`src/rtl/pool.sv`:
```
// Signed running-max stage. restart seeds the accumulator with the current
// element; the result appears on dn_data four cycles after the element that
// completed it (one accumulate stage plus three output stages).
module pool #(
    parameter int NUM_WIDTH = 16
) (
    input  logic                 clk,
    input  logic                 rst,
    input  logic                 restart,
    input  logic                 up_valid,
    input  logic [NUM_WIDTH-1:0] up_data,
    output logic [NUM_WIDTH-1:0] dn_data
);
    logic [NUM_WIDTH-1:0] acc, s1, s2, s3;

    // accumulate the running max, then delay it through the output stages
    always_ff @(posedge clk) begin
        if (rst) begin
            acc <= '0;
            s1  <= '0;
            s2  <= '0;
            s3  <= '0;
        end else begin
            if (up_valid && (restart || $signed(up_data) > $signed(acc)))
                acc <= up_data;
            s1 <= acc;
            s2 <= s1;
            s3 <= s2;
        end
    end

    assign dn_data = s3;
endmodule

```
`src/rtl/pool_fifo.sv`:
```
// Small synchronous result FIFO; rd_data shows the head entry combinationally.
module pool_fifo #(
    parameter int NUM_WIDTH  = 16,
    parameter int FIFO_DEPTH = 4
) (
    input  logic                 clk,
    input  logic                 rst,
    input  logic                 wr_en,
    input  logic [NUM_WIDTH-1:0] wr_data,
    input  logic                 rd_en,
    output logic [NUM_WIDTH-1:0] rd_data,
    output logic                 empty,
    output logic                 full
);
    localparam int AW = $clog2(FIFO_DEPTH);

    logic [NUM_WIDTH-1:0] mem [FIFO_DEPTH];
    logic [AW:0]          wr_ptr, rd_ptr;

    // pointers carry one extra wrap bit to tell full from empty
    always_ff @(posedge clk) begin
        if (rst) begin
            wr_ptr <= '0;
            rd_ptr <= '0;
            for (int i = 0; i < FIFO_DEPTH; i++) mem[i] <= '0;
        end else begin
            if (wr_en && !full) begin
                mem[wr_ptr[AW-1:0]] <= wr_data;
                wr_ptr <= wr_ptr + 1'b1;
            end
            if (rd_en && !empty)
                rd_ptr <= rd_ptr + 1'b1;
        end
    end

    assign rd_data = mem[rd_ptr[AW-1:0]];
    assign empty   = (wr_ptr == rd_ptr);
    assign full    = (wr_ptr[AW] != rd_ptr[AW]) && (wr_ptr[AW-1:0] == rd_ptr[AW-1:0]);
endmodule

```
`src/rtl/pool_ctrl.sv`:
```
// Sequencer in front of pool: counts elements/windows of a configured layer,
// captures each window max into a result FIFO and throttles new windows with
// a credit count so the FIFO can never overflow.
module pool_ctrl #(
    parameter int NUM_WIDTH  = 16,
    parameter int SIZE_WIDTH = 8,
    parameter int FIFO_DEPTH = 4
) (
    input  logic                  clk,
    input  logic                  rst,
    input  logic [SIZE_WIDTH-1:0] cfg_size,
    input  logic [SIZE_WIDTH-1:0] cfg_count,
    input  logic                  cfg_valid,
    output logic                  cfg_ready,
    input  logic [NUM_WIDTH-1:0]  up_data,
    input  logic                  up_valid,
    output logic                  up_ready,
    output logic [NUM_WIDTH-1:0]  dn_data,
    output logic                  dn_valid,
    input  logic                  dn_ready,
    output logic                  done
);
    typedef enum logic [1:0] {IDLE, RUN, DRAIN} state_t;
    localparam int CW = $clog2(FIFO_DEPTH) + 1;

    state_t                state, state_nx;
    logic [SIZE_WIDTH-1:0] size_r, count_r, ecnt, wcnt;
    logic [CW-1:0]         outstanding;
    logic                  accept, first, last, final_elem, dn_fire;
    logic                  fifo_empty, fifo_full;
    logic [NUM_WIDTH-1:0]  pool_out;

    assign accept     = up_valid && up_ready;
    assign first      = accept && (ecnt == '0);
    assign last       = accept && (ecnt == size_r - SIZE_WIDTH'(1));
    assign final_elem = last && (wcnt == count_r - SIZE_WIDTH'(1));
    assign dn_fire    = dn_valid && dn_ready;

    // a window in progress is never stalled; only a new window needs a credit
    assign up_ready  = (state == RUN) && ((ecnt != '0) || (outstanding < CW'(FIFO_DEPTH)));
    assign cfg_ready = (state == IDLE);
    assign dn_valid  = !fifo_empty;

    // pool result is valid this many cycles after the last element is accepted
    localparam int POOL_LAT = 4;
    pool #(.NUM_WIDTH(NUM_WIDTH)) u_pool (
        .clk      (clk),
        .rst      (rst),
        .restart  (first),
        .up_valid (accept),
        .up_data  (up_data),
        .dn_data  (pool_out)
    );

    logic [POOL_LAT-1:0] dly;

    pool_fifo #(.NUM_WIDTH(NUM_WIDTH), .FIFO_DEPTH(FIFO_DEPTH)) u_fifo (
        .clk     (clk),
        .rst     (rst),
        .wr_en   (dly[POOL_LAT-1]),
        .wr_data (pool_out),
        .rd_en   (dn_fire),
        .rd_data (dn_data),
        .empty   (fifo_empty),
        .full    (fifo_full)
    );

    // state register
    always_ff @(posedge clk) begin
        if (rst) state <= IDLE;
        else     state <= state_nx;
    end

    // next state and done pulse
    always_comb begin
        state_nx = state;
        done     = 1'b0;
        case (state)
            IDLE:  if (cfg_valid) state_nx = RUN;
            RUN:   if (final_elem) state_nx = DRAIN;
            DRAIN: if (outstanding == '0) begin
                       done     = 1'b1;
                       state_nx = IDLE;
                   end
            default: state_nx = IDLE;
        endcase
    end

    // config latch, element/window counters, last-element delay line
    always_ff @(posedge clk) begin
        if (rst) begin
            size_r  <= SIZE_WIDTH'(1);
            count_r <= SIZE_WIDTH'(1);
            ecnt    <= '0;
            wcnt    <= '0;
            dly     <= '0;
        end else begin
            if (state == IDLE && cfg_valid) begin
                size_r  <= (cfg_size  == '0) ? SIZE_WIDTH'(1) : cfg_size;
                count_r <= (cfg_count == '0) ? SIZE_WIDTH'(1) : cfg_count;
                ecnt    <= '0;
                wcnt    <= '0;
            end else if (accept) begin
                if (last) begin
                    ecnt <= '0;
                    wcnt <= wcnt + SIZE_WIDTH'(1);
                end else begin
                    ecnt <= ecnt + SIZE_WIDTH'(1);
                end
            end
            dly <= {dly[POOL_LAT-2:0], last};
        end
    end

    // credits: a window takes one when it starts, returns it when its result leaves
    always_ff @(posedge clk) begin
        if (rst) outstanding <= '0;
        else if (first && !dn_fire) outstanding <= outstanding + 1'b1;
        else if (!first && dn_fire) outstanding <= outstanding - 1'b1;
    end

    // the credit scheme keeps the FIFO from ever filling past capacity
    always_ff @(posedge clk) begin
        if (!rst && dly[POOL_LAT-1] && fifo_full && !dn_fire) begin
            assert (1'b0) else $error("pool_ctrl: result written to a full FIFO");
        end
    end
endmodule
```
`config.mk`:
```
export PLATFORM = asap7
export DESIGN_NAME = pool_ctrl
export DESIGN_NICKNAME = d
export VERILOG_FILES = /design/src/rtl/pool.sv /design/src/rtl/pool_fifo.sv /design/src/rtl/pool_ctrl.sv
export SDC_FILE = /design/constraint.sdc
export NUM_CORES = 1
export LEC_CHECK = 0
export BUFFER_PORTS_ARGS = -buffer_cell BUFx2_ASAP7_75t_R
export CAP_MARGIN = 40
export CORE_UTILIZATION = 60
export CORNER = TC
export DETAILED_ROUTE_END_ITERATION = 10
export PLACE_DENSITY = 0.86
export SLEW_MARGIN = 20
export SYNTH_ARGS = -nofsm -noshare
export SYNTH_HDL_FRONTEND = slang
export SYNTH_SLANG_ARGS = --single-unit
```
`constraint.sdc`:
```
# times in ps, capacitances in fF
create_clock -name clk -period 440 [get_ports clk]
set_input_delay 66 -clock clk [delete_from_list [all_inputs] [get_ports clk]]
set_output_delay 66 -clock clk [all_outputs]
set_load 1 [all_outputs]
```
=== Yosys cells after proc, flatten, opt, wreduce, memory -nomap -nowiden ===
Memory sizes are Yosys's and may differ from the RTL's. A register that Yosys moved wholly into a read port is not among the register bits.
Cells that the tools add are included.

* Mux-type cells: 21
* Add/subtract/negate cells: 8
* Equality and inequality tests: 10
* Magnitude comparators: 2
* Reduce and logical (&&, ||, !) cells: 30

{| class="wikitable"
|+ Operator list
! kind !! count
|-
| 8-bit zero test || 3
|-
| 8-bit two-way mux || 3
|-
| 8-bit by 1-bit adder with 8-bit output, second input constant || 2
|-
| 8-bit == test || 2
|-
| 16-bit greater-than comparator || 1
|-
| 16-bit two-way mux || 1
|-
| 16-bit OR reduction || 1
|-
| 8-bit by 1-bit subtractor with 8-bit output, second input constant || 2
|-
| 1-bit logical AND || 13
|-
| 2-bit two-way mux || 6
|-
| 3-bit by 1-bit adder with 3-bit output, second input constant || 3
|-
| 1-bit two-way mux || 8
|-
| 8-bit nonzero test || 1
|-
| 3-bit two-way mux || 2
|-
| 2-bit inequality test, second input constant || 3
|-
| 2-bit one-hot mux with 3 select lines || 1
|-
| 1-bit zero test || 4
|-
| 3-bit == test || 1
|-
| 3-bit zero test || 1
|-
| 3-bit less-than comparator, second input constant || 1
|-
| 3-bit AND reduction || 1
|-
| 3-bit by 1-bit subtractor with 3-bit output, second input constant || 1
|-
| 2-bit by 1-bit == test with 1-bit output, second input constant || 1
|-
| 2-bit == test || 1
|-
| other kinds (7) || 8
|}

* Logic and storage cells: 85
* RAM bits: 64
* Register bits: 111
* Bits of input ports: 37
* Output and inout bits: 20
* Memories: 1

{| class="wikitable"
|+ Memory list
! memory !! depth !! bits a word !! read ports !! clocked after Yosys merged registers in !! wr ports !! line !! RTL
|-
| u_fifo.mem || 4 || 16 || 1 || 1 || 4 || pool_fifo.sv:17 || <nowiki>logic [NUM_WIDTH-1:0] mem [FIFO_DEPTH];</nowiki>
|}

=== Logic depth before layout (Yosys ltp) ===
Gate-level depths: netlist (run 1).

* Word-level depth: 9
* Depth in mapped cells: 9

=== Cells and area by module ===
Synthesis (run 1) repeated with hierarchy kept, for this count alone.

* Cell total of the unflattened synthesis: 948
* Area total of the unflattened synthesis: 124.411 um2

{| class="wikitable"
|+ By module, submodules not included
! module !! area an instance (um2) !! cells an instance !! instances !! sequential area each (um2)
|-
| pool_fifo || 53.304 || 430 || 1 || 20.995
|-
| pool_ctrl || 35.692 || 282 || 1 || 11.956
|-
| pool || 35.415 || 236 || 1 || 18.662
|}

=== Worst setup path before layout (run 1) ===
OpenSTA, ideal clock, no wires.

* Path type: flip-flop to flip-flop
* Start point: register u_pool.acc[8]
* End point: register u_pool.acc[0]
* Buffers on the path: 1
* Stages on the path, launching flop included: 8
* Data arrival time: 298.5 ps
* Period minus slack after synthesis: 316.1 ps
* Data required time: 422.4 ps
* Library setup time: 17.6 ps
* Slack: 123.9 ps
* Cell sequence: DFFHQNx1 > XNOR2x1 > OR5x1 > OR5x1 > NAND3x1 > BUFx3 > AO32x1 > OR3x1

* Word-level cells in the longest chain between the ends: 3

{| class="wikitable"
|+ Ends and longest elaborated chain
! what !! line !! RTL
|-
| from (decl) || pool.sv:14 || <nowiki>logic [NUM_WIDTH-1:0] acc, s1, s2, s3;</nowiki>
|-
| from (signal assigned) || pool.sv:25 || <nowiki>acc <= up_data;</nowiki>
|-
| 16-bit greater-than comparator || pool.sv:24 || <nowiki>if (up_valid && (restart || $signed(up_data) > $signed(acc)))</nowiki>
|-
| 1-bit logical OR || pool.sv:24 ||
|-
| 1-bit logical AND || pool.sv:24 ||
|}

No other way between the ends.
A chain may end at the register's enable or synchronous reset.

==> impl_results.md, run 1 <==
* Commonest cells after routing, fill and taps aside: 176 x DFFHQNx1, 85 x NOR2x1, 81 x OR3x1, 79 x INVx1, 69 x BUFx2
* CP required at 374 ps
* Slew HR at 0.408
* Final period utilization at 0.915
* Post-DP HPWL at 1460 µm
* Clk buf depth at 2
* CTS H-tree depth at 4
* Core area at 206 µm²
* Clock sink count at 177
* Post-synth net total at 971
* # nets final at 1,009
* Post-CTS setup buffers at 0
* Post-synthesis adder-cell area fraction at 0
* Synthesis Warnings at 1
* Minimum clock period at 402 ps
* Final Setup Violations at 0
* Gp weighted congestion at 0.548
* I/O pin total at 57
* Final Hold Viols at 0
* M2 wire length at 792 µm
* Commonest non-fill, non-tap cell in the layout: DFFHQNx1
* Library cells used by synthesis at 40
* Row count at 53
* Routed WL per cell at 2.00 µm
* Post-synthesis sequential area ratio at 0.410
* Status: finished, final reports clean
* TritonRoute pass-1 iters at 4
* TritonCTS clock tree: built
* Layout area overhead at 8.70%
* Global route overflow at 0
* Pins Over Slew Limit at 0
* Main combinational cell family by area after synthesis: simple AND/OR/NAND/NOR gates
* Achievable Freq at 2480 MHz
* Synth async-reset ratio at 0
* First-pass GRT wire length at 3530 µm
* Largest net degree at the start of global routing at 65
* Die Y at 16.5 µm
* Peak VDD IR at 0.00299 V
* Routed wire length at 2190 µm
* Mapped Area at 126 µm²
* Max Fanout on Critical Path at 17
* Port bufs at 56
* CTS root buffer: BUFx4
* Vias at 8,315
* M3 WL post-DR at 1160 µm
* DRT iter0 DRCs at 219
* Share of layout cells above drive strength 1 at 0.279
* Tightest Pin Transition at 190 ps
* Min-delay worst type: in -> reg
* Routed Antenna Nets at 0
* Clk_skew at 7.69 ps
* Skew-Pair Late Insertion Delay at 88 ps
* DRC at 0
* Global router's overall resource usage at 0.0995
* Critical Path End Type: output port
* M4 WL at 181 µm
* Min-delay src: cfg_count[6]
* Vias in the first global route at 7,637
* Starting Density at 0.610
* Pwr per Cell Area at 7740 nW/µm²
* Max Cap Viol at 0
* Unrepaired setup endpoints after global routing: false
* Total Power at 1.06 mW
* Worst setup SP type: flop
* Number of buffers created by CTS at 17
* Post-DR vias/cell at 7.62
* Ant diodes at 0
* Setup TNS at 0 ps
* Average cell area after synthesis at 0.135 µm²
* Synth Instances at 934
* Critical Setup Path Class: reg -> out
* CTS clk-pin slew, worst paths at 19 ps
* Die area at 272 µm²
* Main flop type after synthesis: DFFHQNx1
* RR Startpoint: u_pool.acc[8]$_SDFFE_PP0P_
* Post-synthesis compound-gate area fraction at 0.221
* Simple-Gate Fraction of Synth Area at 0.253
* Die Wd at 16.5 µm
* #FFs+latches synth at 177
* XOR/XNOR Fraction of Synth Area at 0.0519
* Critical path arrival at 336 ps
* LEAKAGE at 125 nW
## report_power, final
group	switching, mW	leakage [nW]	internal, mW
logic	0.0625	78.0	0.0551
clock network	0.207	8.23	0.216
registers	0.0175	38.9	0.499
total	0.287	125	0.770
## critical path, stage by stage, from the launching register on
cell and delay (ps):
DFFHQNx1 51, BUFx3 35, INVx1 52, OA211x2 63, AO21x1 26, BUFx2 21
## layout make-up
| cell class | count | area [µm²] |
|---|---|---|
| fill | 1005 | 69.6 |
| multi-input combinational | 618 | 66.0 |
| sequential | 177 | 51.6 |
| timing repair buffer | 78 | 6.01 |
| clock buffer | 20 | 4.08 |
| inverter | 80 | 3.51 |
| tap | 106 | 3.09 |
| clock inverter | 12 | 2.38 |
## metrics by stage
stage           util  setup WS [ps]  instance area, µm²  std cells  hold slack, ps
2_1_floorplan      -            124                 126        934            45.1
3_3_place_gp   0.627           83.9                 129       1046            45.4
3_5_place_dp   0.627           77.9                 129       1046            46.4
4_1_cts        0.658           39.5                 136       1078           0.639
5_1_grt        0.663           27.5                 137       1091          0.0813
6_report       0.663           37.6                 137       1091            3.44
## path summary, 6_finish.rpt
check,end,slack [ps],cells past startpoint
setup / recovery,dn_data[11],38,5
hold / removal,count_r[6]$_SDFFE_PP0P_,3,2
setup reg to reg,u_pool.acc[13]$_SDFFE_PP0P_,92,6
hold reg to reg,u_pool.dn_data[14]$_SDFF_PP0_,42,1
## sequential cells by signal, indices dropped and copies added, names as in the netlist, named ones only
signal and count:
wcnt 8, u_pool.acc 16, ecnt 8, u_pool.dn_data 16, state 2, count_r 8
u_pool.s1 16, u_pool.s2 16, u_fifo.wr_ptr 3, size_r 8, outstanding 3, u_fifo.rd_ptr 3
dly 4, u_fifo.mem 64
## synth_stat cells, types with 11 or more instances
library cell / count / area, µm²
AND2x2: 45 / 3.94
AND3x1: 36 / 3.15
AND4x1: 13 / 1.33
AO21x1: 42 / 3.67
AO22x1: 15 / 1.97
AO32x1: 20 / 2.33
BUFx2: 45 / 3.28
BUFx3: 11 / 0.962
DFFHQNx1: 177 / 51.6
INVx1: 79 / 3.46
NAND2x1: 32 / 2.80
NOR2x1: 85 / 7.44
OA211x2: 37 / 4.32
OA21x2: 27 / 2.76
OAI21x1: 51 / 5.95
OAI22x1: 17 / 2.48
OR3x1: 81 / 7.09
OR4x1: 16 / 1.63
XNOR2x2: 22 / 3.53
## metal layers
layer  vias up  share of wire  global-route usage
M7           -              0                   0
M6           0              0                   0
M5           0          0.024              0.0249
M4          60          0.083              0.0249
M3         420           0.53               0.215
M2        4497           0.36               0.217
M1        3338              -                   -
## what timing repair did
action | CTS | global route
hold buffers | 0 | 13
gates resized for setup | 0 | 0
endpoints found under the hold margin | 0 | 13
## kinds of logic after synthesis
kind of cell           Yosys count
AO/OA/AOI/OAI                  233
buffers and inverters          139
flip-flops                     177
XOR/XNOR                        40
AND/OR/NAND/NOR                345
No activity file was read; power rests on OpenSTA's default activity.
==> inputs of run 2 (changes only) <==
--- a/config.mk
+++ b/config.mk
@@ -5,12 +5,12 @@
 export SDC_FILE = /design/constraint.sdc
 export NUM_CORES = 1
 export LEC_CHECK = 0
-export BUFFER_PORTS_ARGS = -buffer_cell BUFx2_ASAP7_75t_R
 export CAP_MARGIN = 40
-export CORE_UTILIZATION = 60
+export CORE_UTILIZATION = 45
 export CORNER = TC
 export DETAILED_ROUTE_END_ITERATION = 10
-export PLACE_DENSITY = 0.86
+export DONT_BUFFER_PORTS = 1
+export PLACE_DENSITY = 0.67
 export SLEW_MARGIN = 20
 export SYNTH_ARGS = -nofsm -noshare
 export SYNTH_HDL_FRONTEND = slang
==> run 2 against run 1 <==
Net effect: critical path depth is 1 lower; core utilization shrank 17 points; clock power is 6.9% higher; hold slack gained 8.5 ps; clock skew down 0.73 ps; critical endpoint is now dn_data[14].
==> impl_results.md, run 2 (synthesis gave the netlist of run 1 again) <==
* Status: finished, final reports clean
* Die Wd at 18.7 µm (+14%)
* Post-DR vias/cell at 7.64 (+0.27%)
* Max FFs per register at 64 (unchanged)
* Worst setup SP type: flop
* Total Power at 1.08 mW (+2.0%)
* Port bufs at 0 (-100%)
* Routed Antenna Nets at 0 (unchanged)
* DRT iter0 DRCs at 204 (-6.8%)
* Minimum clock period at 386 ps (-16.1 ps)
* Filler Cells Inserted at 1,323 (+32%)
* Register area at 51.6 µm² (unchanged)
* Die Y at 18.7 µm (+14%)
* Highest metal used: M5
* Clk buf depth at 2 (unchanged)
* TritonRoute pass-1 iters at 4 (unchanged)
* Number of buffers created by CTS at 17 (unchanged)
* M2 wire length at 918 µm (+16%)
* Max Cap Viol at 0 (unchanged)
* I/O pin total at 57 (unchanged)
* Layout area overhead at 8.04%
* Row count at 61 (+15%)
* Tightest Pin Transition at 199 ps (+9.34 ps)
* M4 WL at 202 µm (+12%)
* Ant diodes at 0 (unchanged)
* Global route overflow at 0 (unchanged)
* CTS root buffer: BUFx4
* Setup TNS at 0 ps (unchanged)
* Skew-Pair Late Insertion Delay at 88 ps (about the same)
* LEAKAGE at 123 nW (-1.8%)
* Final Hold Viols at 0 (unchanged)
* First-pass GRT wire length at 3590 µm (+1.8%)
* Post-DP HPWL at 1450 µm (-1.0%)
* Max Fanout on Critical Path at 17 (unchanged)
* Die area at 350 µm² (+29%)
* Commonest cells after routing, fill and taps aside: 176 x DFFHQNx1, 85 x NOR2x1, 81 x OR3x1, 79 x INVx1, 51 x OAI21x1
* Final period utilization at 0.878 (-0.0365)
* Routed WL per cell at 2.16 µm (+7.6%)
* Critical Path End Type: output port
* TritonCTS clock tree: built
* # nets final at 975 (-3.4%)
* Gp weighted congestion at 0.561 (+2.5%)
* Post-layout util at 0.495 (-0.168)
* Slew HR at 0.378 (-0.0292)
* M3 WL post-DR at 1120 µm (-3.5%)
* CTS H-tree depth at 4 (unchanged)
* Final Setup Violations at 0 (unchanged)
* Clock sink count at 177 (unchanged)
* Vias in the first global route at 7,333 (-4.0%)
* CP required at 374 ps (about the same)
* Area occupied by multi-input gates at 66.0 µm² (unchanged)
* Global router's overall resource usage at 0.0800 (-0.0195)
* Largest net degree at the start of global routing at 65 (unchanged)
* Pins Over Slew Limit at 0 (unchanged)
* Achievable Freq at 2590 MHz (+4.2%)
* Pwr per Cell Area at 7940 nW/µm² (+2.6%)
* Clk_skew at 6.96 ps (-0.728 ps)
* Hold-fix buffers at CTS at 33 (+33)
* Peak VDD IR at 0.00350 V (+17%)
* Min-delay worst type: in -> reg
* Starting Density at 0.458 (-0.152)
* Routed wire length at 2310 µm (+5.9%)
* Critical Setup Path Class: reg -> out
* Vias at 8,200 (-1.4%)
* Commonest non-fill, non-tap cell in the layout: DFFHQNx1
* Unrepaired setup endpoints after global routing: false
* Top reg by flops: u_fifo.mem
* DRC at 0 (unchanged)
* Core area at 275 µm² (+33%)
* Share of layout cells above drive strength 1 at 0.253 (-0.0258)
* Post-CTS setup buffers at 0 (unchanged)
* Critical path arrival at 320 ps (-16 ps)
* CTS clk-pin slew, worst paths at 21 ps (+2 ps)
-- run 2: power breakdown --
group          internal, mW  switching [mW]  total, mW
clock                 0.216           0.236      0.452
sequential            0.498          0.0172      0.516
combinational        0.0531          0.0577      0.111
total                 0.767           0.311       1.08
-- run 2: final timing paths --
check / from / to / slack, ps / depth (start not counted)
worst max-delay path: flop / dn_data[14] / 54 / 4
worst min-delay path: cfg_size[0] / size_r[0]$_SDFFE_PP1P_ / 12 / 4
worst max register to register: u_pool.acc[8]$_SDFFE_PP0P_ / u_pool.acc[4]$_SDFFE_PP0P_ / 90 / 6
worst min register to register: u_pool.s2[14]$_SDFF_PP0_ / u_pool.dn_data[14]$_SDFF_PP0_ / 40 / 1
-- run 2: critical path, stage by stage, from the launching register on --
cell	delay, ps
DFFHQNx1	52
BUFx3	36
INVx1	54
OA211x2	63
AO21x1	27
-- run 2: layout make-up --
cell class	instances	share of cell area
Timing Repair Buffer	44	0.0255
Clock buffer	18	0.0280
Inverter	80	0.0259
Sequential cell	177	0.380
Tap cell	122	0.0262
Clock inverter	14	0.0286
Multi-Input combinational cell	618	0.486
-- run 2: metal layers --
layer | up-vias | track usage
M5 | 0 | 0.0232
M1 | 3270 | -
M2 | 4440 | 0.182
M7 | - | 0
M4 | 60 | 0.0248
M3 | 430 | 0.161
M6 | 0 | 0
-- run 2: stage by stage --
step / hold WS, ps / area [µm²] / setup WS [ps] / instances
5_1_grt: 7.58 / 136 / 33.2 / 1073
3_5_place_dp: 45.6 / 125 / 96.5 / 1004
2_1_floorplan: 45.1 / 126 / 124 / 934
6_report: 12.0 / 136 / 53.7 / 1073
4_1_cts: 0.549 / 136 / 49.9 / 1069
3_3_place_gp: 45.5 / 125 / 99.7 / 1004
==> inputs of run 3 (changes only) <==
--- a/config.mk
+++ b/config.mk
@@ -5,7 +5,9 @@
 export SDC_FILE = /design/constraint.sdc
 export NUM_CORES = 1
 export LEC_CHECK = 0
+export ABC_CLOCK_PERIOD_IN_PS = 440
 export CAP_MARGIN = 40
+export CORE_MARGIN = 1.2
 export CORE_UTILIZATION = 45
 export CORNER = TC
 export DETAILED_ROUTE_END_ITERATION = 10
==> run 3 against run 2 <==
Net effect: non-clock buffer count is 3 lower; sequential share of layout area is 0.17 points lower; first-iteration DRC count is 21% higher; final cell count is 0.28% lower; clock skew hardly changed; clock-buffer cell count stayed put; flip-flop and latch count stayed put; fmax is 0.50% lower; sequential power hardly changed; via count is 0.46% lower; die area is 4.3% higher.
==> impl_results.md, run 3 (synthesis gave the netlist of run 1 again) <==
* Post-CTS setup buffers at 0 (unchanged)
* Max FFs per register at 64 (unchanged)
* Post-route worst setup slack at 51.7 ps (-1.93 ps)
* Vias in the first global route at 7,499 (+2.3%)
* RR Startpoint: u_pool.acc[8]$_SDFFE_PP0P_
* Clock sink count at 177 (unchanged)
* Layout area overhead at 8.54%
* CTS clk-pin slew, worst paths at 19 ps (-2 ps)
* CTS H-tree depth at 4 (unchanged)
* Status: finished, final reports clean
* Routed WL per cell at 2.17 µm (+0.71%)
* R2r setup slk at 93 ps (+2 ps)
* Die Wd at 19.1 µm (+2.1%)
* Final Setup Violations at 0 (unchanged)
* Achievable Freq at 2580 MHz (-0.50%)
* Setup TNS at 0 ps (unchanged)
* # nets final at 972 (-0.31%)
* Vias at 8,162 (-0.46%)
* Global router's overall resource usage at 0.0774 (-0.00261)
* Clk buf depth at 2 (unchanged)
* Largest net degree at the start of global routing at 65 (unchanged)
* Placed insts at 1,003 (-0.10%)
* Number of buffers created by CTS at 17 (unchanged)
* Critical path arrival at 322 ps (+2 ps)
* Tightest Pin Transition at 208 ps (+9.57 ps)
* Critical Path End Type: output port
* Post-DP HPWL at 1470 µm (+1.6%)
* Routed Antenna Nets at 0 (unchanged)
* Worst slack at placement at 95.2 ps (-1.37 ps)
* Ant diodes at 0 (unchanged)
* Top reg by flops: u_fifo.mem
* Worst setup SP type: flop
* Die Y at 19.1 µm (+2.1%)
* Capturing point of the worst reg2reg path: u_pool.acc[3]$_SDFFE_PP0P_
* Peak VDD IR at 0.00391 V (+12%)
* Clk_skew at 6.95 ps (-0.0107 ps)
* LEAKAGE at 123 nW (-0.24%)
* Die area at 366 µm² (+4.3%)
* Unrepaired setup endpoints after global routing: false
* Worst Setup EP: dn_data[10]
* Skew-Pair Late Insertion Delay at 87 ps (about the same)
* Max Fanout on Critical Path at 17 (unchanged)
* Commonest non-fill, non-tap cell in the layout: DFFHQNx1
* TritonRoute pass-1 iters at 4 (unchanged)
* Row count at 61 (unchanged)
* Commonest cells after routing, fill and taps aside: 176 x DFFHQNx1, 85 x NOR2x1, 81 x OR3x1, 79 x INVx1, 51 x OAI21x1
* Critical Setup Path Class: reg -> out
* Slew HR at 0.348 (-0.0299)
* Reg2reg path depth at 6 (unchanged)
* Minimum clock period at 388 ps (+1.93 ps)
* Port bufs at 0 (unchanged)
* Core area at 274 µm² (-0.32%)
* WHS at 1.97 ps (-10.0 ps)
* First-pass GRT wire length at 3690 µm (+2.9%)
* CTS root buffer: BUFx4
* Filler Cells Inserted at 1,335 (+0.91%)
* Final period utilization at 0.882 (+0.00439)
* Min-delay worst type: in -> reg
* DRC at 0 (unchanged)
* Final Hold Viols at 0 (unchanged)
* Starting Density at 0.459 (+0.00149)
* I/O pin total at 57 (unchanged)
* Layout Cells excl Fill at 1,070 (-0.28%)
* Post-DR vias/cell at 7.63 (-0.18%)
* Routed wire length at 2320 µm (+0.43%)
* Global route overflow at 0 (unchanged)
* TritonCTS clock tree: built
* Pins Over Slew Limit at 0 (unchanged)
* Gp weighted congestion at 0.550 (-2.1%)
* CP required at 374 ps (about the same)
* Share of layout cells above drive strength 1 at 0.251 (-0.00236)
* DRT iter0 DRCs at 247 (+21%)
* Pwr per Cell Area at 7910 nW/µm² (-0.36%)
* Max Cap Viol at 0 (unchanged)
-- run 3: metrics by stage --
stage          power [mW]  utilization  instance area (µm²)
2_1_floorplan       0.631            -                  126
3_3_place_gp        0.633        0.458                  125
3_5_place_dp        0.634        0.458                  125
4_1_cts              1.08        0.498                  136
5_1_grt              1.10        0.498                  137
6_report             1.08        0.498                  137
-- run 3: final cells by class --
| cell class | instances | area [µm²] | share of cell area |
|---|---|---|---|
| multi-input cells | 618 | 66.0 | 0.484 |
| well taps | 122 | 3.56 | 0.0261 |
| repair buffers | 41 | 3.24 | 0.0237 |
| clock inverters | 14 | 4.75 | 0.0348 |
| inverters | 80 | 3.51 | 0.0257 |
| clock buffers | 18 | 3.81 | 0.0279 |
| flip-flops and latches | 177 | 51.6 | 0.378 |
-- run 3: timing repair --
| action | 4_1_cts | 5_1_grt |
|---|---|---|
| setup endpoints to repair | 0 | 0 |
| hold buffers | 32 | 3 |
| hold endpoints to repair | 66 | 2 |
-- run 3: metal layers --
layer	wire, µm	global-route usage	part of all wire
M7	0	0	0
M6	0	0	0
M5	73	0.0210	0.031
M4	180	0.0247	0.077
M3	1130	0.153	0.49
M2	941	0.179	0.40
-- run 3: power by group --
group / total (mW) / leakage, nW / switching (mW) / internal [mW]
Clock: 0.455 / 8.91 / 0.238 / 0.217
Combinational: 0.109 / 74.7 / 0.0560 / 0.0529
Sequential: 0.516 / 38.9 / 0.0172 / 0.498
Total: 1.08 / 123 / 0.312 / 0.768
-- run 3: worst min path at each step --
stage / from / endpoint / slack [ps] / cells after the start
3_3_place_gp: u_pool.s2[14]$_SDFF_PP0_ / u_pool.dn_data[14]$_SDFF_PP0_ / 46 / 1
6_report: rst / u_pool.s1[3]$_SDFF_PP0_ / 2 / 2
5_1_grt: cfg_count[7] / count_r[0]$_SDFFE_PP1P_ / 0.1 / 3
3_5_place_dp: u_pool.s2[14]$_SDFF_PP0_ / u_pool.dn_data[14]$_SDFF_PP0_ / 47 / 1
4_1_cts: rst / u_fifo.mem[0][15]$_SDFFCE_PN0P_ / 0.6 / 2
2_1_floorplan: u_pool.s2[14]$_SDFF_PP0_ / u_pool.dn_data[14]$_SDFF_PP0_ / 45 / 1
-- run 3: worst max-delay path, cell delays in order, from the launching register on --
cell      delay (ps)
DFFHQNx1          52
BUFx3             37
INVx1             53
OA211x2           64
AO21x1            28
